--- src/rtl/butterfly_stream_if.sv ---
// Operand/result stream bundle for butterfly_stream: valid/ready handshakes on both sides,
// plus the sticky overflow flag and its clear.
interface butterfly_stream_if #(
    parameter int DATA_W = 8
);
    logic                     in_valid;
    logic                     in_ready;
    logic                     inverse;
    logic signed [DATA_W-1:0] a_re;
    logic signed [DATA_W-1:0] a_im;
    logic signed [DATA_W-1:0] b_re;
    logic signed [DATA_W-1:0] b_im;
    logic signed [DATA_W-1:0] w_re;
    logic signed [DATA_W-1:0] w_im;
    logic                     out_valid;
    logic                     out_ready;
    logic        [DATA_W-1:0] y_re;
    logic        [DATA_W-1:0] y_im;
    logic        [DATA_W-1:0] z_re;
    logic        [DATA_W-1:0] z_im;
    logic                     ovf;
    logic                     ovf_clr;

    modport slave (
        input  in_valid, inverse, a_re, a_im, b_re, b_im, w_re, w_im,
        input  out_ready, ovf_clr,
        output in_ready, out_valid, y_re, y_im, z_re, z_im, ovf
    );

    modport master (
        output in_valid, inverse, a_re, a_im, b_re, b_im, w_re, w_im,
        output out_ready, ovf_clr,
        input  in_ready, out_valid, y_re, y_im, z_re, z_im, ovf
    );
endinterface

--- src/rtl/butterfly_stream.sv ---
// Three-stage streaming radix-2 butterfly: y = a + w*b, z = a - w*b, optional conj(w) and halving.
// Define BUTTERFLY_STREAM_ROUND_EN for round-half-up in place of truncation.
module butterfly_stream #(
    parameter int DATA_W    = 8,
    parameter int SCALE_OUT = 0
) (
    input logic               clk,
    input logic               reset,
    butterfly_stream_if.slave bus
);
    localparam int PW = 2 * DATA_W;
    localparam int SW = PW + 2;
    localparam int RW = DATA_W + 3;
`ifdef BUTTERFLY_STREAM_ROUND_EN
    localparam int RND_P = 1 << (DATA_W - 2);
    localparam int RND_S = 1;
`else
    localparam int RND_P = 0;
    localparam int RND_S = 0;
`endif
    localparam logic signed [RW-1:0] MAX_V = RW'((1 << (DATA_W - 1)) - 1);
    localparam logic signed [RW-1:0] MIN_V = -RW'(1 << (DATA_W - 1));

    logic advance;
    logic v1_reg;
    logic v2_reg;
    logic out_valid_reg;
    logic ovf_reg;
    logic ovf_next;
    logic ovf_set;

    logic                     inv1_reg;
    logic signed [DATA_W-1:0] a_re1_reg;
    logic signed [DATA_W-1:0] a_im1_reg;
    logic signed [DATA_W-1:0] b_re1_reg;
    logic signed [DATA_W-1:0] b_im1_reg;
    logic signed [DATA_W-1:0] w_re1_reg;
    logic signed [DATA_W-1:0] w_im1_reg;

    logic                     inv2_reg;
    logic signed [DATA_W-1:0] a_re2_reg;
    logic signed [DATA_W-1:0] a_im2_reg;

    logic signed [DATA_W-1:0] mul_x     [4];
    logic signed [DATA_W-1:0] mul_y     [4];
    logic signed [PW-1:0]     prod_next [4];
    logic signed [PW-1:0]     prod_reg  [4];

    logic signed [SW-1:0]     p_re_sum;
    logic signed [SW-1:0]     p_im_sum;
    logic signed [RW-1:0]     p_re_q;
    logic signed [RW-1:0]     p_im_q;
    logic signed [RW-1:0]     a_re_x;
    logic signed [RW-1:0]     a_im_x;
    logic signed [RW-1:0]     pre       [4];
    logic signed [RW-1:0]     scaled    [4];
    logic [3:0]               clip;
    logic [DATA_W-1:0]        res_next  [4];
    logic [DATA_W-1:0]        res_reg   [4];

    // Every stage moves in lockstep; a full output register blocks the whole pipe.
    assign advance = !out_valid_reg || bus.out_ready;

    // Product order: re*re, im*im, re*im (w_re*b_im), im*re (w_im*b_re).
    assign mul_x[0] = w_re1_reg;
    assign mul_y[0] = b_re1_reg;
    assign mul_x[1] = w_im1_reg;
    assign mul_y[1] = b_im1_reg;
    assign mul_x[2] = w_re1_reg;
    assign mul_y[2] = b_im1_reg;
    assign mul_x[3] = w_im1_reg;
    assign mul_y[3] = b_re1_reg;

    // Full 2*DATA_W products so that (-1)*(-1) is representable.
    generate
        for (genvar gi = 0; gi < 4; gi++) begin : g_mul
            assign prod_next[gi] = PW'(mul_x[gi]) * PW'(mul_y[gi]);
        end
    endgenerate

    assign p_re_sum = inv2_reg ? (SW'(prod_reg[0]) + SW'(prod_reg[1]))
                               : (SW'(prod_reg[0]) - SW'(prod_reg[1]));
    assign p_im_sum = inv2_reg ? (SW'(prod_reg[2]) - SW'(prod_reg[3]))
                               : (SW'(prod_reg[2]) + SW'(prod_reg[3]));

    // Back to Q1.(DATA_W-1) scale with two guard bits of integer headroom.
    assign p_re_q = RW'((p_re_sum + SW'(RND_P)) >>> (DATA_W - 1));
    assign p_im_q = RW'((p_im_sum + SW'(RND_P)) >>> (DATA_W - 1));

    assign a_re_x = RW'(a_re2_reg);
    assign a_im_x = RW'(a_im2_reg);

    assign pre[0] = a_re_x + p_re_q;
    assign pre[1] = a_im_x + p_im_q;
    assign pre[2] = a_re_x - p_re_q;
    assign pre[3] = a_im_x - p_im_q;

    generate
        for (genvar gi = 0; gi < 4; gi++) begin : g_out
            if (SCALE_OUT != 0) begin : g_scale
                assign scaled[gi] = (pre[gi] + RW'(RND_S)) >>> 1;
            end else begin : g_noscale
                assign scaled[gi] = pre[gi];
            end
            assign clip[gi]     = (scaled[gi] > MAX_V) || (scaled[gi] < MIN_V);
            assign res_next[gi] = (scaled[gi] > MAX_V) ? MAX_V[DATA_W-1:0] :
                                  (scaled[gi] < MIN_V) ? MIN_V[DATA_W-1:0] :
                                                         scaled[gi][DATA_W-1:0];
        end
    endgenerate

    // A clamp on a result being loaded wins over a simultaneous clear.
    assign ovf_set = advance && v2_reg && (|clip);

    always_comb begin
        ovf_next = ovf_reg;
        if (ovf_set) begin
            ovf_next = 1'b1;
        end else if (bus.ovf_clr) begin
            ovf_next = 1'b0;
        end
    end

    always_ff @(posedge clk) begin
        if (reset) begin
            v1_reg        <= 1'b0;
            v2_reg        <= 1'b0;
            out_valid_reg <= 1'b0;
            ovf_reg       <= 1'b0;
            for (int i = 0; i < 4; i++) begin
                res_reg[i] <= '0;
            end
        end else begin
            ovf_reg <= ovf_next;
            if (advance) begin
                v1_reg        <= bus.in_valid;
                v2_reg        <= v1_reg;
                out_valid_reg <= v2_reg;
                if (v2_reg) begin
                    for (int i = 0; i < 4; i++) begin
                        res_reg[i] <= res_next[i];
                    end
                end
            end
        end
    end

    // Datapath registers need no reset: their valid bits qualify them.
    always_ff @(posedge clk) begin
        if (advance) begin
            if (bus.in_valid) begin
                inv1_reg  <= bus.inverse;
                a_re1_reg <= bus.a_re;
                a_im1_reg <= bus.a_im;
                b_re1_reg <= bus.b_re;
                b_im1_reg <= bus.b_im;
                w_re1_reg <= bus.w_re;
                w_im1_reg <= bus.w_im;
            end
            if (v1_reg) begin
                inv2_reg  <= inv1_reg;
                a_re2_reg <= a_re1_reg;
                a_im2_reg <= a_im1_reg;
                for (int i = 0; i < 4; i++) begin
                    prod_reg[i] <= prod_next[i];
                end
            end
        end
    end

    assign bus.in_ready  = advance;
    assign bus.out_valid = out_valid_reg;
    assign bus.y_re      = res_reg[0];
    assign bus.y_im      = res_reg[1];
    assign bus.z_re      = res_reg[2];
    assign bus.z_im      = res_reg[3];
    assign bus.ovf       = ovf_reg;
endmodule

--- src/flat_wrapper.sv ---
// flat-port wrapper written by rule: the top's interface ports become plain ports
module butterfly_stream_flat 
#(
    parameter int DATA_W    = 8,
    parameter int SCALE_OUT = 0
)
  (clk, reset, bus_in_valid, bus_inverse, bus_a_re, bus_a_im, bus_b_re, bus_b_im, bus_w_re, bus_w_im, bus_out_ready, bus_ovf_clr, bus_in_ready, bus_out_valid, bus_y_re, bus_y_im, bus_z_re, bus_z_im, bus_ovf);
  butterfly_stream_if #(.DATA_W(DATA_W)) bus_i ();
  input logic clk;
  input logic reset;
  input wire logic [$bits(bus_i.in_valid)-1:0] bus_in_valid;
  input wire logic [$bits(bus_i.inverse)-1:0] bus_inverse;
  input wire logic [$bits(bus_i.a_re)-1:0] bus_a_re;
  input wire logic [$bits(bus_i.a_im)-1:0] bus_a_im;
  input wire logic [$bits(bus_i.b_re)-1:0] bus_b_re;
  input wire logic [$bits(bus_i.b_im)-1:0] bus_b_im;
  input wire logic [$bits(bus_i.w_re)-1:0] bus_w_re;
  input wire logic [$bits(bus_i.w_im)-1:0] bus_w_im;
  input wire logic [$bits(bus_i.out_ready)-1:0] bus_out_ready;
  input wire logic [$bits(bus_i.ovf_clr)-1:0] bus_ovf_clr;
  output wire logic [$bits(bus_i.in_ready)-1:0] bus_in_ready;
  output wire logic [$bits(bus_i.out_valid)-1:0] bus_out_valid;
  output wire logic [$bits(bus_i.y_re)-1:0] bus_y_re;
  output wire logic [$bits(bus_i.y_im)-1:0] bus_y_im;
  output wire logic [$bits(bus_i.z_re)-1:0] bus_z_re;
  output wire logic [$bits(bus_i.z_im)-1:0] bus_z_im;
  output wire logic [$bits(bus_i.ovf)-1:0] bus_ovf;
  assign bus_i.in_valid = bus_in_valid;
  assign bus_i.inverse = bus_inverse;
  assign bus_i.a_re = bus_a_re;
  assign bus_i.a_im = bus_a_im;
  assign bus_i.b_re = bus_b_re;
  assign bus_i.b_im = bus_b_im;
  assign bus_i.w_re = bus_w_re;
  assign bus_i.w_im = bus_w_im;
  assign bus_i.out_ready = bus_out_ready;
  assign bus_i.ovf_clr = bus_ovf_clr;
  assign bus_in_ready = bus_i.in_ready;
  assign bus_out_valid = bus_i.out_valid;
  assign bus_y_re = bus_i.y_re;
  assign bus_y_im = bus_i.y_im;
  assign bus_z_re = bus_i.z_re;
  assign bus_z_im = bus_i.z_im;
  assign bus_ovf = bus_i.ovf;
  butterfly_stream #(.DATA_W(DATA_W), .SCALE_OUT(SCALE_OUT)) u_core (.clk(clk), .reset(reset), .bus(bus_i));
endmodule
--- config.mk ---
export PLATFORM = asap7
export DESIGN_NAME = butterfly_stream_flat
export DESIGN_NICKNAME = d
export VERILOG_FILES = /design/src/rtl/butterfly_stream_if.sv /design/src/rtl/butterfly_stream.sv /design/src/flat_wrapper.sv
export SDC_FILE = /design/constraint.sdc
export NUM_CORES = 1
export LEC_CHECK = 0
export BUFFER_PORTS_ARGS = -buffer_cell BUFx2_ASAP7_75t_R
export CAP_MARGIN = 5
export CORE_MARGIN = 1.2
export CORE_UTILIZATION = 35
export CORNER = BC
export CTS_CLUSTER_DIAMETER = 15
export CTS_CLUSTER_SIZE = 12
export DETAILED_ROUTE_END_ITERATION = 7
export PLACE_DENSITY = 0.58
export SYNTH_ARGS = -nofsm -noshare
export SYNTH_HDL_FRONTEND = slang
export SYNTH_SLANG_ARGS = --single-unit
--- constraint.sdc ---
# times in ps, capacitances in fF
create_clock -name clk -period 675 [get_ports clk]
set_input_delay 168.75 -clock clk [delete_from_list [all_inputs] [get_ports clk]]
set_output_delay 168.75 -clock clk [all_outputs]
set_load 1 [all_outputs]
--- asap7_excerpts/config.mk ---
# Some lines of asap7/config.mk
# A value set with ?= is a default, which the design's own settings replace.
export DONT_USE_CELLS          = *x1p*_ASAP7* *xp*_ASAP7*
export DONT_USE_CELLS          += SDF* ICG*
export MIN_ROUTING_LAYER       ?= M2
export MIN_CLK_ROUTING_LAYER   ?= M4
export MAX_ROUTING_LAYER       ?= M7
--- asap7_excerpts/tech.lef ---
# Some lines of asap7/lef/asap7_tech_1x_201209.lef
LAYER M1
  TYPE ROUTING ;
  DIRECTION VERTICAL ;
  PITCH 0.036 ;
  WIDTH 0.018 ;
END M1
LAYER M2
  TYPE ROUTING ;
  DIRECTION HORIZONTAL ;
  WIDTH 0.018 ;
  PITCH 0.045 0.036 ;
END M2
LAYER M3
  TYPE ROUTING ;
  DIRECTION VERTICAL ;
  PITCH 0.036 ;
  WIDTH 0.018 ;
END M3
LAYER M4
  TYPE ROUTING ;
  DIRECTION HORIZONTAL ;
  PITCH 0.048 ;
  WIDTH 0.024 ;
END M4
LAYER M5
  TYPE ROUTING ;
  DIRECTION VERTICAL ;
  PITCH 0.048 ;
  WIDTH 0.024 ;
END M5
LAYER M6
  TYPE ROUTING ;
  DIRECTION HORIZONTAL ;
  PITCH 0.064 ;
  WIDTH 0.032 ;
END M6
LAYER M7
  TYPE ROUTING ;
  DIRECTION VERTICAL ;
  PITCH 0.064 ;
  WIDTH 0.032 ;
  TYPE ROUTING ;
  DIRECTION VERTICAL ;
END M7
# Some lines of asap7/lef/asap7sc7p5t_28_R_1x_220121a.lef
SITE asap7sc7p5t
  CLASS CORE ;
  SIZE 0.054 BY 0.270 ;
END asap7sc7p5t
--- asap7_excerpts/setRC.tcl ---
# Some lines of asap7/setRC.tcl
# Resistance in kohm and capacitance in fF, per um of wire. Final timing uses extracted values instead.
set_layer_rc -layer M2 -resistance 4.62311E-02 -capacitance 1.84542E-01
set_layer_rc -layer M3 -resistance 3.63251E-02 -capacitance 1.53955E-01
set_layer_rc -layer M4 -resistance 2.03083E-02 -capacitance 1.89434E-01
set_layer_rc -layer M5 -resistance 1.93005E-02 -capacitance 1.71593E-01
set_layer_rc -layer M6 -resistance 1.18619E-02 -capacitance 1.76146E-01
set_layer_rc -layer M7 -resistance 1.25311E-02 -capacitance 1.47030E-01
set_wire_rc -signal -resistance 3.23151E-02 -capacitance 1.73323E-01
set_wire_rc -clock -resistance 5.13971E-02 -capacitance 1.44549E-01
--- asap7_excerpts/cells.lib ---
/* An excerpt, not the whole library; the values are those that the flow read. It holds, for a
   selection of cell families, the type with the most total area after synthesis of the first run.
   It also covers part of the worst setup path after synthesis of the first run. Some of that path's
   arcs have their delay table, in full. Of an arc's conditions, only those that set its delay on
   the path are kept. The other tables are samples, cut to their first index points. Units and
   nominal conditions, the same in each file, are given once. Other cells, attributes and tables are
   omitted. */
/* asap7/lib/NLDM/asap7sc7p5t_SIMPLE_RVT_FF_nldm_211120.lib.gz */
library (asap7sc7p5t_SIMPLE_RVT_FF_nldm_250407) {
  delay_model : table_lookup;
  capacitive_load_unit (1,ff);
  leakage_power_unit : "1pW";
  time_unit : "1ps";
  voltage_unit : "1V";
  nom_temperature : 0;
  nom_voltage : 0.77;
  operating_conditions (FF_0.77_0) {
    process : 1;
    temperature : 0;
    voltage : 0.77;
  }
  lu_table_template (delay_template_7x7) {
    variable_1 : input_net_transition;
    variable_2 : total_output_net_capacitance;
  }
  cell (FAx1_ASAP7_75t_R) {
    area : 0.20412;
    cell_leakage_power : 145.43;
    leakage_power () {
      value : 145.43;
    }
    pin (CON) {
      direction : output;
      function : "(!A * !B) + (!A * !CI) + (!B * !CI)";
    }
    pin (SN) {
      direction : output;
      function : "(A * B * !CI) + (A * !B * CI) + (!A * B * CI) + (!A * !B * !CI)";
      timing () {
        related_pin : "B";
        timing_sense : positive_unate;
        timing_type : combinational;
        when : "(A * !CI)";
        cell_rise (delay_template_7x7) {
          index_1 ("5, 10, 20, 40, 80, 160, 320");
          index_2 ("0.72, 1.44, 2.88, 5.76, 11.52, 23.04, 46.08");
          values ( \
            "24.2284, 33.0784, 50.4561, 84.7418, 152.881, 288.938, 560.916", \
            "25.5882, 34.4854, 51.902, 86.2479, 154.423, 290.594, 562.754", \
            "28.3979, 37.3723, 54.8594, 89.2784, 157.451, 293.623, 565.661", \
            "33.0251, 42.728, 60.7371, 95.376, 163.613, 299.801, 571.899", \
            "39.2186, 50.2558, 70.4982, 107.12, 175.98, 312.189, 584.244", \
            "47.2735, 60.1565, 83.5488, 125.123, 199.116, 337.206, 609.273", \
            "57.669, 72.8445, 100.417, 148.977, 233.582, 382.895, 659.322" \
          );
        }
      }
    }
    pin (A) {
      direction : input;
      capacitance : 2.04328;
      rise_capacitance : 2.04328;
      fall_capacitance : 2.0414;
    }
    pin (B) {
      direction : input;
      capacitance : 2.24198;
      rise_capacitance : 2.23871;
      fall_capacitance : 2.24198;
    }
    pin (CI) {
      direction : input;
      capacitance : 1.65129;
      rise_capacitance : 1.64904;
      fall_capacitance : 1.65129;
    }
  }
  cell (NOR2x1_ASAP7_75t_R) {
    area : 0.08748;
    cell_leakage_power : 45.8729;
    leakage_power () {
      value : 45.8729;
    }
    pin (Y) {
      direction : output;
      function : "(!A * !B)";
    }
    pin (A) {
      direction : input;
      capacitance : 1.08944;
      rise_capacitance : 1.05275;
      fall_capacitance : 1.08944;
    }
    pin (B) {
      direction : input;
      capacitance : 1.10419;
      rise_capacitance : 1.10419;
      fall_capacitance : 1.10223;
    }
  }
  cell (OR4x1_ASAP7_75t_R) {
    area : 0.10206;
    pin (Y) {
      direction : output;
      function : "(A) + (B) + (C) + (D)";
      timing () {
        related_pin : "C";
        timing_sense : positive_unate;
        timing_type : combinational;
        cell_fall (delay_template_7x7) {
          index_1 ("5, 10, 20, 40, 80, 160, 320");
          index_2 ("0.72, 1.44, 2.88, 5.76, 11.52, 23.04, 46.08");
          values ( \
            "25.011, 27.8934, 32.5978, 40.5182, 54.6336, 81.568, 134.871", \
            "25.9044, 28.7735, 33.4832, 41.4054, 55.5268, 82.4623, 135.765", \
            "27.6714, 30.5369, 35.2469, 43.1719, 57.2928, 84.2386, 137.544", \
            "30.6466, 33.6204, 38.3894, 46.3987, 60.5524, 87.5018, 140.802", \
            "35.292, 38.3431, 43.2666, 51.441, 65.8672, 92.9728, 146.29", \
            "43.4682, 46.7068, 51.8352, 60.2463, 74.8031, 102.075, 155.58", \
            "58.0273, 61.5575, 67.1063, 75.9418, 90.8791, 118.162, 171.656" \
          );
        }
      }
    }
    pin (A) {
      direction : input;
      capacitance : 0.65693;
      rise_capacitance : 0.65693;
      fall_capacitance : 0.65538;
    }
    pin (B) {
      direction : input;
      capacitance : 0.613645;
      rise_capacitance : 0.602144;
      fall_capacitance : 0.613645;
    }
    pin (C) {
      direction : input;
      capacitance : 0.612334;
      rise_capacitance : 0.599666;
      fall_capacitance : 0.612334;
    }
    pin (D) {
      direction : input;
      capacitance : 0.630443;
      rise_capacitance : 0.61667;
      fall_capacitance : 0.630443;
    }
  }
  cell (XNOR2x2_ASAP7_75t_R) {
    area : 0.16038;
    cell_leakage_power : 154.365;
    leakage_power () {
      value : 154.365;
    }
    pin (Y) {
      direction : output;
      function : "(A * B) + (!A * !B)";
    }
    pin (A) {
      direction : input;
      capacitance : 1.08224;
      rise_capacitance : 1.07583;
      fall_capacitance : 1.08224;
    }
    pin (B) {
      direction : input;
      capacitance : 1.01434;
      rise_capacitance : 1.01434;
      fall_capacitance : 0.918217;
    }
  }
  cell (XOR2x2_ASAP7_75t_R) {
    area : 0.16038;
    pin (Y) {
      direction : output;
      function : "(A * !B) + (!A * B)";
      timing () {
        related_pin : "A";
        timing_sense : non_unate;
        timing_type : combinational;
        cell_rise (delay_template_7x7) {
          index_1 ("5, 10, 20, 40, 80, 160, 320");
          index_2 ("1.44, 2.88, 5.76, 11.52, 23.04, 46.08, 92.16");
          values ( \
            "23.4709, 26.0977, 30.5693, 38.6187, 54.0005, 84.4399, 145.205", \
            "24.9618, 27.5928, 32.0635, 40.1134, 55.4939, 85.9426, 146.701", \
            "27.5547, 30.1879, 34.6614, 42.7134, 58.1006, 88.5449, 149.304", \
            "31.3886, 34.001, 38.463, 46.5056, 61.9142, 92.3565, 153.093", \
            "37.0121, 39.6316, 44.0942, 52.1406, 67.5065, 97.9539, 158.701", \
            "45.4209, 48.0438, 52.5235, 60.5976, 75.9754, 106.402, 167.142", \
            "58.165, 60.816, 65.3113, 73.4073, 88.825, 119.302, 180.009" \
          );
        }
      }
    }
    pin (A) {
      direction : input;
      capacitance : 0.995826;
      rise_capacitance : 0.918719;
      fall_capacitance : 0.995826;
    }
    pin (B) {
      direction : input;
      capacitance : 1.08174;
      rise_capacitance : 1.08174;
      fall_capacitance : 1.0752;
    }
  }
}
/* asap7/lib/NLDM/asap7sc7p5t_SEQ_RVT_FF_nldm_220123.lib */
library (asap7sc7p5t_SEQ_RVT_FF_nldm_220123) {
  power_lut_template (passive_power_template_7x1) {
    variable_1 : input_transition_time;
  }
  cell (DFFHQNx1_ASAP7_75t_R) {
    area : 0.2916;
    leakage_power () {
      value : 150.698;
    }
    pin (QN) {
      direction : output;
      function : "IQN";
    }
    pin (CLK) {
      direction : input;
      capacitance : 0.52201;
      rise_capacitance : 0.517449;
      fall_capacitance : 0.52201;
      internal_power () {
        when : "(!D * !QN)";
        fall_power (passive_power_template_7x1) {
          index_1 ("5, 10, 20");
          values ( \
            "0.729938, 0.724046, 0.718802" \
          );
        }
      }
    }
    pin (D) {
      direction : input;
      capacitance : 0.62135;
      rise_capacitance : 0.62135;
      fall_capacitance : 0.619256;
    }
    ff (IQN,IQNN) {
      clocked_on : "CLK";
      next_state : "!D";
    }
  }
}
Word level (Yosys, flattened, before mapping). Memory sizes are Yosys's and may differ from the RTL's. Cells that the tools add are included.

Register bits after elaboration: 70. Memory bits (writable): 96. Output and inout bits: 35. Word-level logic and storage cells: 77. Memories kept: 2.

Add/subtract/negate cells: 8. Multipliers: 4. Magnitude comparators: 8. Multiplexer cells: 25. Bitwise gates (word level): 4. Reduce and logical (&&, ||, !) cells: 12.

Memories: u_core.prod_reg (depth 4, bits a word 16, read ports 4, clocked after Yosys merged registers in 0, write ports 4, RTL line butterfly_stream.sv:47) `logic signed [PW-1:0] prod_reg [4];`; u_core.res_reg (depth 4, bits a word 8, read ports 4, clocked after Yosys merged registers in 0, write ports 4, RTL line butterfly_stream.sv:59) `logic [DATA_W-1:0] res_reg [4];`.

Operators with widths (count): 8-bit two-way mux (12); 8-bit by 8-bit multiplier with 16-bit output (4); 11-bit by 8-bit > comparator with 1-bit output (second input constant) (4); 11-bit by 8-bit less-than comparator with 1-bit output (second input constant) (4); 18-bit two-way mux (2); 16-bit by 16-bit adder with 17-bit output (2); 16-bit by 16-bit subtractor with 17-bit output (2); 8-bit by 11-bit adder with 11-bit output (2); 8-bit by 11-bit subtractor with 11-bit output (2); 1-bit two-way mux (11); 1-bit logical OR (5); 1-bit bitwise OR (4); 2-bit AND reduction (2); 4-bit OR reduction (1); 1-bit logical AND (2); 2-bit nonzero test (1); 1-bit logical NOT (1).

Logic depth before layout (Yosys ltp). Gate-level depths: netlist of the first run.

Word-level depth: 8. Gate-level depth with buffers: 26. Mapped depth without buffers: 24.

Least setup slack after synthesis of the first run. OpenSTA, ideal clock, no wires.

Path type: flip-flop to flip-flop. Start point: reg u_core.w_im1_reg[3]. End point: mem u_core.prod_reg[1][15] in the netlist's numbering. Library setup time: 13.9 ps. Arrival time: 567.9 ps. Data required time: 661.1 ps. Setup slack: 93.2 ps. Stages on the path, launching flop included: 25. Buffers on the path: 3. Clock period less this slack: 581.8 ps. Cell sequence: DFFHQNx1 -> BUFx2 -> BUFx2 -> BUFx2 -> OR2x2 -> FAx1 -> XOR2x2 -> FAx1 -> INVx1 -> FAx1 -> MAJx2 -> MAJx2 -> MAJx2 -> MAJx2 -> INVx1 -> FAx1 -> INVx1 -> FAx1 -> INVx1 -> FAx1 -> INVx1 -> MAJx2 -> MAJx2 -> OR4x1 -> OAI21x1.

RTL lines: from (decl) (RTL line butterfly_stream.sv:38) `logic signed [DATA_W-1:0] w_im1_reg;`; from (signal assigned) (RTL line butterfly_stream.sv:158) `w_im1_reg <= bus.w_im;`; to (decl) (RTL line butterfly_stream.sv:47).

Cells and area after synthesis of the first run, for the excerpt's cell types.
Cells by type: DFFHQNx1 (count 166, area of all instances 48.406 um2); FAx1 (count 203, area of all instances 41.436 um2); XNOR2x2 (count 194, area of all instances 31.114 um2); NOR2x1 (count 271, area of all instances 23.707 um2); XOR2x2 (count 73, area of all instances 11.708 um2); OR4x1 (count 50, area of all instances 5.103 um2); other types (44) (count 1563, area of all instances 136.542 um2); total (count 2520, area of all instances 298.015 um2).

Worst setup path after synthesis of the first run, arc by arc. OpenSTA, ideal clock, no wires.

Path type: flip-flop to flip-flop. Launch clock arrival: 0.0 ps.

Arc by arc: DFFHQNx1 (pins CLK to QN, edges rise to fall, slew at the input 0.0 ps, fanout 1, load 0.58 fF, cell delay 30.0 ps); BUFx2 (pins A to Y, edges fall to fall, slew at the input 12.0 ps, fanout 6, load 5.60 fF, cell delay 21.4 ps); BUFx2 (pins A to Y, edges fall to fall, slew at the input 16.9 ps, fanout 10, load 7.50 fF, cell delay 25.3 ps); BUFx2 (pins A to Y, edges fall to fall, slew at the input 21.6 ps, fanout 10, load 8.99 fF, cell delay 28.4 ps); OR2x2 (pins B to Y, edges fall to fall, slew at the input 25.2 ps, fanout 1, load 2.04 fF, cell delay 23.0 ps); FAx1 (pins A to CON, edges fall to rise, slew at the input 9.9 ps, fanout 1, load 2.24 fF, cell delay 23.3 ps); FAx1 (pins CON to SN, edges rise to fall, slew at the input 40.7 ps, fanout 2, load 1.55 fF, cell delay 18.4 ps); XOR2x2 (pins A to Y, edges fall to rise, slew at the input 29.9 ps, fanout 1, load 2.24 fF, cell delay 30.9 ps); FAx1 (pins B to SN, edges rise to fall, slew at the input 11.7 ps, fanout 1, load 0.68 fF, cell delay 27.4 ps); INVx1 (pins A to Y, edges fall to rise, slew at the input 19.4 ps, fanout 1, load 2.24 fF, cell delay 13.9 ps); FAx1 (pins B to SN, edges rise to rise, slew at the input 17.9 ps, fanout 2, load 3.48 fF, cell delay 61.4 ps); MAJx2 (pins B to Y, edges rise to rise, slew at the input 70.9 ps, fanout 1, load 1.07 fF, cell delay 30.7 ps); [... 2 more ...]; MAJx2 (pins C to Y, edges rise to rise, slew at the input 9.3 ps, fanout 1, load 0.68 fF, cell delay 16.7 ps); INVx1 (pins A to Y, edges rise to fall, slew at the input 7.7 ps, fanout 1, load 1.65 fF, cell delay 7.7 ps); FAx1 (pins CI to CON, edges fall to rise, slew at the input 10.1 ps, fanout 1, load 0.68 fF, cell delay 14.7 ps); INVx1 (pins A to Y, edges rise to fall, slew at the input 25.2 ps, fanout 1, load 1.65 fF, cell delay 11.6 ps); FAx1 (pins CI to CON, edges fall to rise, slew at the input 14.1 ps, fanout 2, load 1.92 fF, cell delay 22.6 ps); INVx1 (pins A to Y, edges rise to fall, slew at the input 37.8 ps, fanout 1, load 2.04 fF, cell delay 15.0 ps); FAx1 (pins A to CON, edges fall to rise, slew at the input 18.5 ps, fanout 2, load 1.77 fF, cell delay 23.0 ps); INVx1 (pins A to Y, edges rise to fall, slew at the input 36.6 ps, fanout 1, load 1.08 fF, cell delay 10.8 ps); MAJx2 (pins C to Y, edges fall to fall, slew at the input 13.3 ps, fanout 1, load 1.08 fF, cell delay 21.0 ps); MAJx2 (pins C to Y, edges fall to fall, slew at the input 8.6 ps, fanout 1, load 0.61 fF, cell delay 19.0 ps); OR4x1 (pins C to Y, edges fall to fall, slew at the input 7.4 ps, fanout 1, load 1.38 fF, cell delay 28.1 ps); OAI21x1 (pins B to Y, edges fall to rise, slew at the input 13.4 ps, fanout 1, load 0.62 fF, cell delay 6.2 ps).

Arrival time: 567.9 ps. Data required time: 661.1 ps. Setup slack: 93.2 ps.

==> summary.txt, run 1 <==
Worst setup path
  • Data arrival time of the worst path: 682 ps
  • Maximum fanout along the worst path: 12
  • Crit path buffers/inverters: 4
  • Req. time, crit path: approximately 730 ps
  • Startpoint type of the worst setup path: register
  • Slowest Stage Delay on Critical Path: around 53 ps
  • Crit path max-delay family: compound AO/OA/AOI/OAI gates
  • Sort of element at the end of the critical path: register
  • Crit path max-delay cell type: DFFHQNx1_ASAP7_75t_R
  • Type of the worst setup path: reg -> reg

Worst hold path
  • Type of the worst min-delay path: reg -> reg

Synthesis
  • Post-synthesis sequential element count: roughly 170
  • Synthesized net count: 2777
  • Number of instances in the synthesized netlist: between 2000 and 3000
  • Share of synthesized area occupied by flip-flops and latches: between 10% and 20%
  • Area of the mapped netlist: slightly below 300 um^2
  • Most frequently used flop master after synthesis: DFFHQNx1_ASAP7_75t_R
  • Most repeated cell in the gate-level netlist after synthesis: INVx1_ASAP7_75t_R
  • Most frequent cells after synthesis: INVx1_ASAP7_75t_R, NOR2x1_ASAP7_75t_R, FAx1_ASAP7_75t_R, XNOR2x2_ASAP7_75t_R, DFFHQNx1_ASAP7_75t_R
  • Top cell type by total area after synthesis: DFFHQNx1_ASAP7_75t_R
  • Share of synthesized flip-flops with an asynchronous set or reset: 0%
  • Synth area leaders: DFFHQNx1_ASAP7_75t_R, FAx1_ASAP7_75t_R, XNOR2x2_ASAP7_75t_R, NOR2x1_ASAP7_75t_R, INVx1_ASAP7_75t_R
  • Number of warnings printed during yosys synthesis: 1
  • Average size of a mapped cell: ~0.12 um^2
  • Yosys top cell area share: between 15 and 20%
  • Count of cell types in the netlist: 50

STA
  • Tcrit/Tclk final: between 90% and 100%
  • Number of hold violations in the final report: 0
  • Fmax achieved: between 1500 and 2000 MHz
  • Final Max Tran Viols: 0
  • Setup repair after global routing missed its margin: no
  • Post-layout minimum cycle time: between 600 and 700 ps
  • Post-route clock skew: roughly 11 ps
  • Number of setup violations in the final report: 0
  • Remaining max-slew budget at the tightest pin: around a third
  • Setup TNS: 0 ps
  • Transition at the pin with the smallest max-transition slack: between 200 and 250 ps
  • Final WS setup: 49.8 ps

Route
  • Number of remaining DRC errors: 0
  • Routed wire length on M3: approximately 2800 um
  • Total via count after detailed routing: approximately 20000
  • Number of optimization iterations in the first detailed-route pass: 7
  • Via count normalized by instance count: 7.15
  • M4 wire length: 461 um
  • WL/cell: 2.11 um
  • Final routed wirelength across all metal layers: ~6000 um
  • Final ANT Viol Nets: 0
  • M2 Routed Length: 2580 um
  • Initial DRC count: between 500 and 600

Floorplan
  • Vert. Die Dim: ~32 um
  • Overall die width: approximately 32 um
  • Std-Cell Core Area: 841 um^2
  • # rows: about 110
  • Starting density of the core: 35.4%
  • Die Outline Area: approximately 1000 um^2
  • IO Pins: ~90

Clock network
  • Clock tree root driver cell: BUFx8_ASAP7_75t_R
  • Clock Path Buffers: 2
  • Clock Latency Late Sink: between 60 and 70 ps
  • CTS tree: built
  • Clk slew on worst S/H paths: 12 ps
  • Count of clock tree sinks: about 170
  • H-tree depth: 4
  • Hold bufs inserted after CTS: 0
  • Buffers inserted during post-CTS setup optimization: 0
  • Number of buffers created by CTS: 17
  • Total of cells resized after clock tree synthesis: 0

Global route
  • Final global-route overflow total: 0
  • Wire length of the first global-routing pass: between 9000 and 10000 um
  • Largest net degree at the start of global routing: 54
  • Vias in the first global route: roughly 19000
  • All-Layer GR Usage: under 10%

Placement
  • Placed cells: 2773
  • HPWL reported at the end of detailed placement: 4860 um
  • Placement Setup Slack: 43.5 ps
  • Routability congestion estimate: 0.581
  • I/O Buffers: 88

Finish
  • Total area of multi-input combinational cells: 219 um^2
  • Share of final-layout standard cells stronger than drive strength 1: a little over a third
  • Layout Nets: approximately 2800
  • Layout Cells excl Fill: approximately 2800
  • Count of inserted antenna diode cells: 0
  • Max reg flops: between 60 and 70
  • Area growth, synth to finish: 5.27%
  • Sequential cell area: 48.4 um^2
  • Final core occ: between 30% and 40%
  • Layout filler cell count: 4060

Run status
  • Result of the run: finished, final reports clean

Job
  • Number of violations of the max-capacitance limit: 0
-- through the flow --
stage	instance area, um^2	hold slack [ps]
2_1_floorplan	298	34.0
3_3_place_gp	305	35.2
3_5_place_dp	305	35.2
4_1_cts	314	35.9
5_1_grt	314	37.1
6_report	314	35.4
-- per-layer routing --
layer	share of wire (%)	vias to the layer above	global-route usage, %
M6	0	0	0
M2	44	11500	18.4
M5	0.90	0	0.977
M4	7.8	43	1.72
M3	48	888	14.0
M7	0	-	0
M1	-	7653	-
-- cells by family after synthesis --
kind of cell | Yosys count | share of synthesized area, %
flip-flops | 166 | 16.2
XOR/XNOR | 272 | 14.7
buffers and inverters | 566 | 10.2
AND/OR/NAND/NOR | 800 | 24.5
adder cells (fa/ha/maj) | 291 | 17.8
AO/OA/AOI/OAI | 425 | 16.7
-- final timing paths --
path / from / end / slack (ps) / cells after the start
worst max-delay path: u_core.prod_reg[3][0] / u_core.bus.ovf / 50 / 25
worst min-delay path: u_core.prod_reg[0][0] / u_core.prod_reg[0][0] / 35 / 1
worst max register to register: u_core.prod_reg[3][0] / u_core.bus.ovf / 50 / 25
worst min register to register: u_core.prod_reg[0][0] / u_core.prod_reg[0][0] / 35 / 1
-- area by class of cell --
class,count,area share (%)
Multi-Input combinational cell,1788,69.9
Sequential cell,166,15.4
Inverter,413,5.77
Timing Repair Buffer,138,3.49
Tap cell,268,2.49
Clock buffer,19,1.91
Clock inverter,13,0.971
-- cells in the final DEF (no fill, tap or decap), types with 4 or more instances in the layout --
master	n
AND2x2_ASAP7_75t_R	111
AND3x1_ASAP7_75t_R	37
AND4x1_ASAP7_75t_R	35
AND5x1_ASAP7_75t_R	9
AO211x2_ASAP7_75t_R	5
AO21x1_ASAP7_75t_R	135
AO221x1_ASAP7_75t_R	33
AO22x1_ASAP7_75t_R	14
AO31x2_ASAP7_75t_R	7
AO32x1_ASAP7_75t_R	6
AOI211x1_ASAP7_75t_R	13
AOI21x1_ASAP7_75t_R	40
BUFx16f_ASAP7_75t_R	16
BUFx2_ASAP7_75t_R	88
BUFx3_ASAP7_75t_R	47
DFFHQNx1_ASAP7_75t_R	166
FAx1_ASAP7_75t_R	203
INVx1_ASAP7_75t_R	412
MAJx2_ASAP7_75t_R	88
NAND2x1_ASAP7_75t_R	103
NAND3x1_ASAP7_75t_R	9
NOR2x1_ASAP7_75t_R	270
NOR3x1_ASAP7_75t_R	5
OA211x2_ASAP7_75t_R	33
OA21x2_ASAP7_75t_R	92
OA22x2_ASAP7_75t_R	4
OA31x2_ASAP7_75t_R	12
OAI21x1_ASAP7_75t_R	16
OR2x2_ASAP7_75t_R	89
OR3x1_ASAP7_75t_R	69
OR4x1_ASAP7_75t_R	50
OR5x1_ASAP7_75t_R	5
XNOR2x1_ASAP7_75t_R	5
XNOR2x2_ASAP7_75t_R	194
XOR2x2_ASAP7_75t_R	73
Power of run 1 is not shown: default switching activity piles up to over one toggle a cycle in this logic, so the estimate is an artifact.
==> inputs of run 2 (changes only) <==
==> constraint.sdc (replaced) <==
# times in ps, capacitances in fF
create_clock -name clk -period 770 [get_ports clk]
set_input_delay 192.5 -clock clk [delete_from_list [all_inputs] [get_ports clk]]
set_output_delay 192.5 -clock clk [all_outputs]
set_load 1 [all_outputs]
==> run 2 against run 1 <==
- critical path depth fell by 1
- setup slack improved by 65 ps
- utilization fell by 0.28 points
- largest cell class unchanged
- die area did not move
- fmax fell by 4.5%
- critical path type unchanged
==> summary.txt, run 2 (same netlist as run 1, synthesis figures left out) <==
Floorplan
  • Starting density of the core: 35.4%
  • Std-Cell Core Area: approximately 840 um^2
  • IO Pins: 89
  • Die Outline Area: about 1000 um^2
  • Vert. Die Dim: between 30 and 40 um
  • # rows: 107
  • Overall die width: 31.6 um

Worst setup path
  • Sort of element at the end of the critical path: register
  • Crit path launch: u_core.prod_reg[3][0]
  • Startpoint type of the worst setup path: register
  • Data arrival time of the worst path: around 720 ps
  • Worst flop-to-flop path startpoint: u_core.prod_reg[3][0]
  • Maximum fanout along the worst path: 19
  • Type of the worst setup path: reg -> reg
  • Req. time, crit path: around 830 ps

Route
  • Via count normalized by instance count: just over 7
  • Final ANT Viol Nets: 0
  • WL/cell: about 2.1 um
  • Final routed wirelength across all metal layers: roughly 5900 um
  • Total via count after detailed routing: approximately 20000
  • Initial DRC count: approximately 530
  • Number of optimization iterations in the first detailed-route pass: 4
  • Number of remaining DRC errors: 0

Finish
  • Layout Nets: between 2000 and 3000
  • Layout filler cell count: 4053
  • Max reg flops: between 60 and 70
  • Share of final-layout standard cells stronger than drive strength 1: 34.7%
  • Finished Cell Area: around 310 um^2
  • Area growth, synth to finish: 4.48%
  • Layout Cells excl Fill: 2783
  • Count of inserted antenna diode cells: 0
  • Commonest non-fill, non-tap cells in the layout: INVx1_ASAP7_75t_R, NOR2x1_ASAP7_75t_R, FAx1_ASAP7_75t_R
  • Leading cell type in the layout, fill and taps excluded: INVx1_ASAP7_75t_R

Worst hold path
  • Critical hold path startpoint: u_core.prod_reg[0][2]
  • Type of the worst min-delay path: reg -> reg

STA
  • Fmax achieved: 1530 MHz
  • Remaining max-slew budget at the tightest pin: between 40% and 50%
  • Minimum hold slack: approximately 36 ps
  • Number of hold violations in the final report: 0
  • Transition at the pin with the smallest max-transition slack: roughly 180 ps
  • Tcrit/Tclk final: a little under nine tenths
  • Setup repair after global routing missed its margin: no
  • Number of setup violations in the final report: 0
  • Post-route clock skew: roughly 13 ps
  • Post-layout minimum cycle time: between 600 and 700 ps
  • Final Max Tran Viols: 0
  • Setup TNS: 0 ps

Global route
  • Largest net degree at the start of global routing: 53
  • Vias in the first global route: approximately 19000
  • Wire length of the first global-routing pass: ~9500 um
  • All-Layer GR Usage: ~7.2%
  • Final global-route overflow total: 0

Clock network
  • Number of buffers created by CTS: 17
  • Buffers inserted during post-CTS setup optimization: 0
  • Clock Path Buffers: 2
  • Total of cells resized after clock tree synthesis: 0
  • Clock Latency Late Sink: between 60 and 70 ps
  • H-tree depth: 4
  • Clk slew on worst S/H paths: between 10 and 15 ps
  • Hold bufs inserted after CTS: 0
  • Clock tree root driver cell: BUFx8_ASAP7_75t_R
  • CTS tree: built
  • Count of clock tree sinks: 166

Job
  • Number of violations of the max-capacitance limit: 0

Run status
  • Result of the run: finished, final reports clean

Placement
  • Placed cells: 2751
  • Placement Cell Area: 303 um^2
  • I/O Buffers: 88
  • Routability congestion estimate: 0.571
  • HPWL reported at the end of detailed placement: approximately 4800 um
-- run 2: cell count changes in the layout (fill, tap and decap cells not counted) --
cell	previous run	this run
BUFx3_ASAP7_75t_R	47	28
BUFx6f_ASAP7_75t_R	3	0
INVx8_ASAP7_75t_R	2	0
BUFx12_ASAP7_75t_R	1	0
BUFx24_ASAP7_75t_R	1	0
BUFx4f_ASAP7_75t_R	0	1
CKINVDCx10_ASAP7_75t_R	1	2
CKINVDCx5p33_ASAP7_75t_R	3	2
CKINVDCx6p67_ASAP7_75t_R	1	2
INVx5_ASAP7_75t_R	1	2
INVx6_ASAP7_75t_R	3	4
-- run 2: cell type report --
type	instances	area [um^2]	area share, %
Clock buffer	18	5.42	1.74
Clock inverter	14	3.35	1.08
Inverter	413	18.1	5.82
Multi-Input combinational cell	1788	219	70.5
Sequential cell	166	48.4	15.5
Tap cell	268	7.81	2.51
Timing Repair Buffer	116	8.86	2.85
-- run 2: worst paths after layout --
kind,end,slack (ps),cells after the start
worst max-delay path,u_core.res_reg[1][3],115,24
worst min-delay path,u_core.prod_reg[0][2],36,1
worst min register to register,u_core.prod_reg[0][2],36,1
worst max register to register,u_core.res_reg[1][3],115,24
-- run 2: worst max-delay path: stages, from the launching register on --
cell,delay (ps)
DFFHQNx1_ASAP7_75t_R,53
AND4x1_ASAP7_75t_R,79
NOR2x1_ASAP7_75t_R,32
OA22x2_ASAP7_75t_R,28
OR3x1_ASAP7_75t_R,22
AO221x1_ASAP7_75t_R,32
NAND3x1_ASAP7_75t_R,23
NAND2x1_ASAP7_75t_R,16
INVx1_ASAP7_75t_R,15
FAx1_ASAP7_75t_R,25
INVx1_ASAP7_75t_R,19
FAx1_ASAP7_75t_R,24
MAJx2_ASAP7_75t_R,30
AOI221x1_ASAP7_75t_R,13
OA31x2_ASAP7_75t_R,33
AOI21x1_ASAP7_75t_R,9
OA21x2_ASAP7_75t_R,22
FAx1_ASAP7_75t_R,33
INVx1_ASAP7_75t_R,22
NAND2x1_ASAP7_75t_R,16
NOR2x1_ASAP7_75t_R,8
AO221x1_ASAP7_75t_R,22
OR3x1_ASAP7_75t_R,27
AND2x2_ASAP7_75t_R,21
AO221x1_ASAP7_75t_R,23
-- run 2: metrics by stage --
step / setup slack (ps) / utilization (%)
after floorplan: 188 / -
after detailed placement: 112 / 36.0
final: 115 / 37.0
after global routing: 91.7 / 37.0
after global placement: 123 / 36.0
after CTS: 119 / 37.0
-- run 2: per-layer routing --
metal	vias to the layer above	track usage (%)	routed length, um
M1	7609	-	-
M2	11500	18.3	2590
M3	771	14.0	2850
M4	44	1.61	400
M5	0	1.16	61
M6	0	0	0
M7	-	0	0
Power of run 2 is left out for the same reason.
==> inputs of run 3 (changes only) <==
--- a/config.mk
+++ b/config.mk
@@ -8,12 +8,12 @@
 export BUFFER_PORTS_ARGS = -buffer_cell BUFx2_ASAP7_75t_R
 export CAP_MARGIN = 5
 export CORE_MARGIN = 1.2
-export CORE_UTILIZATION = 35
+export CORE_UTILIZATION = 45
 export CORNER = BC
 export CTS_CLUSTER_DIAMETER = 15
 export CTS_CLUSTER_SIZE = 12
 export DETAILED_ROUTE_END_ITERATION = 7
-export PLACE_DENSITY = 0.58
+export PLACE_DENSITY = 0.69
 export SYNTH_ARGS = -nofsm -noshare
 export SYNTH_HDL_FRONTEND = slang
 export SYNTH_SLANG_ARGS = --single-unit
==> constraint.sdc (replaced) <==
# times in ps, capacitances in fF
create_clock -name clk -period 730 [get_ports clk]
set_input_delay 182.5 -clock clk [delete_from_list [all_inputs] [get_ports clk]]
set_output_delay 182.5 -clock clk [all_outputs]
set_load 1 [all_outputs]
==> run 3 against run 2 <==
- fmax up 1.2%
- die area shrank 21%
- clock-buffer cell count decreased by 1
- sequential share of layout area hardly changed
- hold slack improved by 0.46 ps
- sequential cell count unchanged
- cell area about the same
- via count increased by 0.16%
- critical path type unchanged
- critical endpoint is now u_core.res_reg[1][6]
==> summary.txt, run 3 (same netlist as run 1, synthesis figures left out) <==
Clock network
  • Number of buffers created by CTS: 17
  • CTS tree: built
  • Clock Path Buffers: 2
  • Hold bufs inserted after CTS: 0
  • Clk slew on worst S/H paths: ~12 ps
  • Clock tree root driver cell: BUFx8_ASAP7_75t_R
  • Clock Latency Late Sink: between 70 and 80 ps
  • Buffers inserted during post-CTS setup optimization: 0
  • Total of cells resized after clock tree synthesis: 0
  • Count of clock tree sinks: between 150 and 200
  • H-tree depth: 4

STA
  • Transition at the pin with the smallest max-transition slack: around 250 ps
  • Minimum hold slack: between 30 and 40 ps
  • Remaining max-slew budget at the tightest pin: 22.9%
  • Post-layout minimum cycle time: around 650 ps
  • Tcrit/Tclk final: between 80% and 90%
  • Number of hold violations in the final report: 0
  • Number of setup violations in the final report: 0
  • Setup TNS: 0 ps
  • Fmax achieved: approximately 1500 MHz
  • Post-route clock skew: ~13 ps
  • Final Max Tran Viols: 0
  • Setup repair after global routing missed its margin: no

Placement
  • Routability congestion estimate: 0.582
  • HPWL reported at the end of detailed placement: 4530 um
  • Placed cells: between 2000 and 3000
  • I/O Buffers: 88

Worst setup path
  • Startpoint type of the worst setup path: register
  • Req. time, crit path: between 700 and 800 ps
  • Maximum fanout along the worst path: 52
  • Ordered cell list for the critical path: INVx4, NOR2x1, OA22x2, OR3x1, AO221x1, NAND3x1, NAND2x1, INVx1, FAx1, INVx1, FAx1, MAJx2, AOI221x1, OA31x2, AOI21x1, OA21x2, FAx1, INVx1, NAND2x1, NOR2x1, AO221x1, OR3x1, AND2x2, AO221x1
  • Path depth of the worst reg2reg path: 24
  • Sort of element at the end of the critical path: register
  • Crit path max-delay cell type: DFFHQNx1_ASAP7_75t_R
  • Type of the worst setup path: reg -> reg
  • Slowest Stage Delay on Critical Path: 68 ps
  • Data arrival time of the worst path: between 700 and 800 ps

Finish
  • Commonest non-fill, non-tap cells in the layout: INVx1_ASAP7_75t_R, NOR2x1_ASAP7_75t_R, FAx1_ASAP7_75t_R
  • Total area of multi-input combinational cells: ~220 um^2
  • Layout Cells excl Fill: approximately 2800
  • Share of final-layout standard cells stronger than drive strength 1: a little over a third
  • Layout Nets: 2766
  • Leading cell type in the layout, fill and taps excluded: INVx1_ASAP7_75t_R
  • Max reg flops: 64
  • Count of inserted antenna diode cells: 0
  • Sequential cell area: between 40 and 50 um^2
  • Area growth, synth to finish: 4.49%
  • Layout filler cell count: 3264

Floorplan
  • Std-Cell Core Area: ~650 um^2
  • Starting density of the core: a little under half
  • # rows: between 90 and 100
  • Overall die width: ~28 um
  • Vert. Die Dim: around 28 um
  • Die Outline Area: approximately 790 um^2
  • IO Pins: 89

Worst hold path
  • Type of the worst min-delay path: reg -> reg
  • Worst hold path stage count: 1

Global route
  • Vias in the first global route: 18500
  • Final global-route overflow total: 0
  • Largest net degree at the start of global routing: 61
  • Wire length of the first global-routing pass: 9080 um
  • All-Layer GR Usage: ~8.6%

Route
  • Number of optimization iterations in the first detailed-route pass: 6
  • Total via count after detailed routing: between 15000 and 20000
  • Initial DRC count: about 550
  • Number of remaining DRC errors: 0
  • WL/cell: ~2 um
  • Final ANT Viol Nets: 0
  • Final routed wirelength across all metal layers: about 5600 um
  • Via count normalized by instance count: 7.22

Job
  • Number of violations of the max-capacitance limit: 0

Run status
  • Result of the run: finished, final reports clean
## run 3: changes by cell type in the layout (fill, tap and decap cells not counted), sizes merged
cell / before / now
BUF: 134 / 140
CKINVDC: 8 / 9
## run 3: worst paths after layout
kind	start	to	slack, ps
min	u_core.prod_reg[0][0]	u_core.prod_reg[0][0]	37
max reg2reg	u_core.inv2_reg	u_core.res_reg[1][6]	83
max	u_core.inv2_reg	u_core.res_reg[1][6]	83
min reg2reg	u_core.prod_reg[0][0]	u_core.prod_reg[0][0]	37
## run 3: layout make-up
type	count	share of cell area, %
multi-input combinational	1788	70.5
sequential	166	15.5
inverter	413	5.82
timing repair buffer	123	3.04
tap	236	2.21
clock buffer	17	1.70
clock inverter	15	1.23
## run 3: per-layer routing
| layer | GRT usage, % | vias to the layer above | wire length, um |
|---|---|---|---|
| M1 | - | 7623 | - |
| M2 | 20.8 | 11200 | 2260 |
| M3 | 17.5 | 1021 | 2790 |
| M4 | 2.01 | 60 | 475 |
| M5 | 1.29 | 2 | 58 |
| M6 | 0 | 2 | 0 |
| M7 | 0.0281 | - | 1 |
## run 3: metrics by stage
step | area, um^2 | setup WS [ps] | util [%]
2_1_floorplan | 298 | 148 | -
3_3_place_gp | 302 | 95.7 | 46.4
5_1_grt | 311 | 61.0 | 47.8
6_report | 311 | 82.9 | 47.8
4_1_cts | 311 | 89.1 | 47.8
3_5_place_dp | 302 | 83.1 | 46.4
## run 3: critical path: cells and delay by family (launching register included)
kind | cells | cell delay (ps)
AOI/OAI and AO/OA | 8 | 180
DFF | 1 | 68
adders and majority gates | 4 | 113
and+or+nand+nor | 8 | 165
buffers and inverters | 4 | 104
Power of run 3 is left out for the same reason.
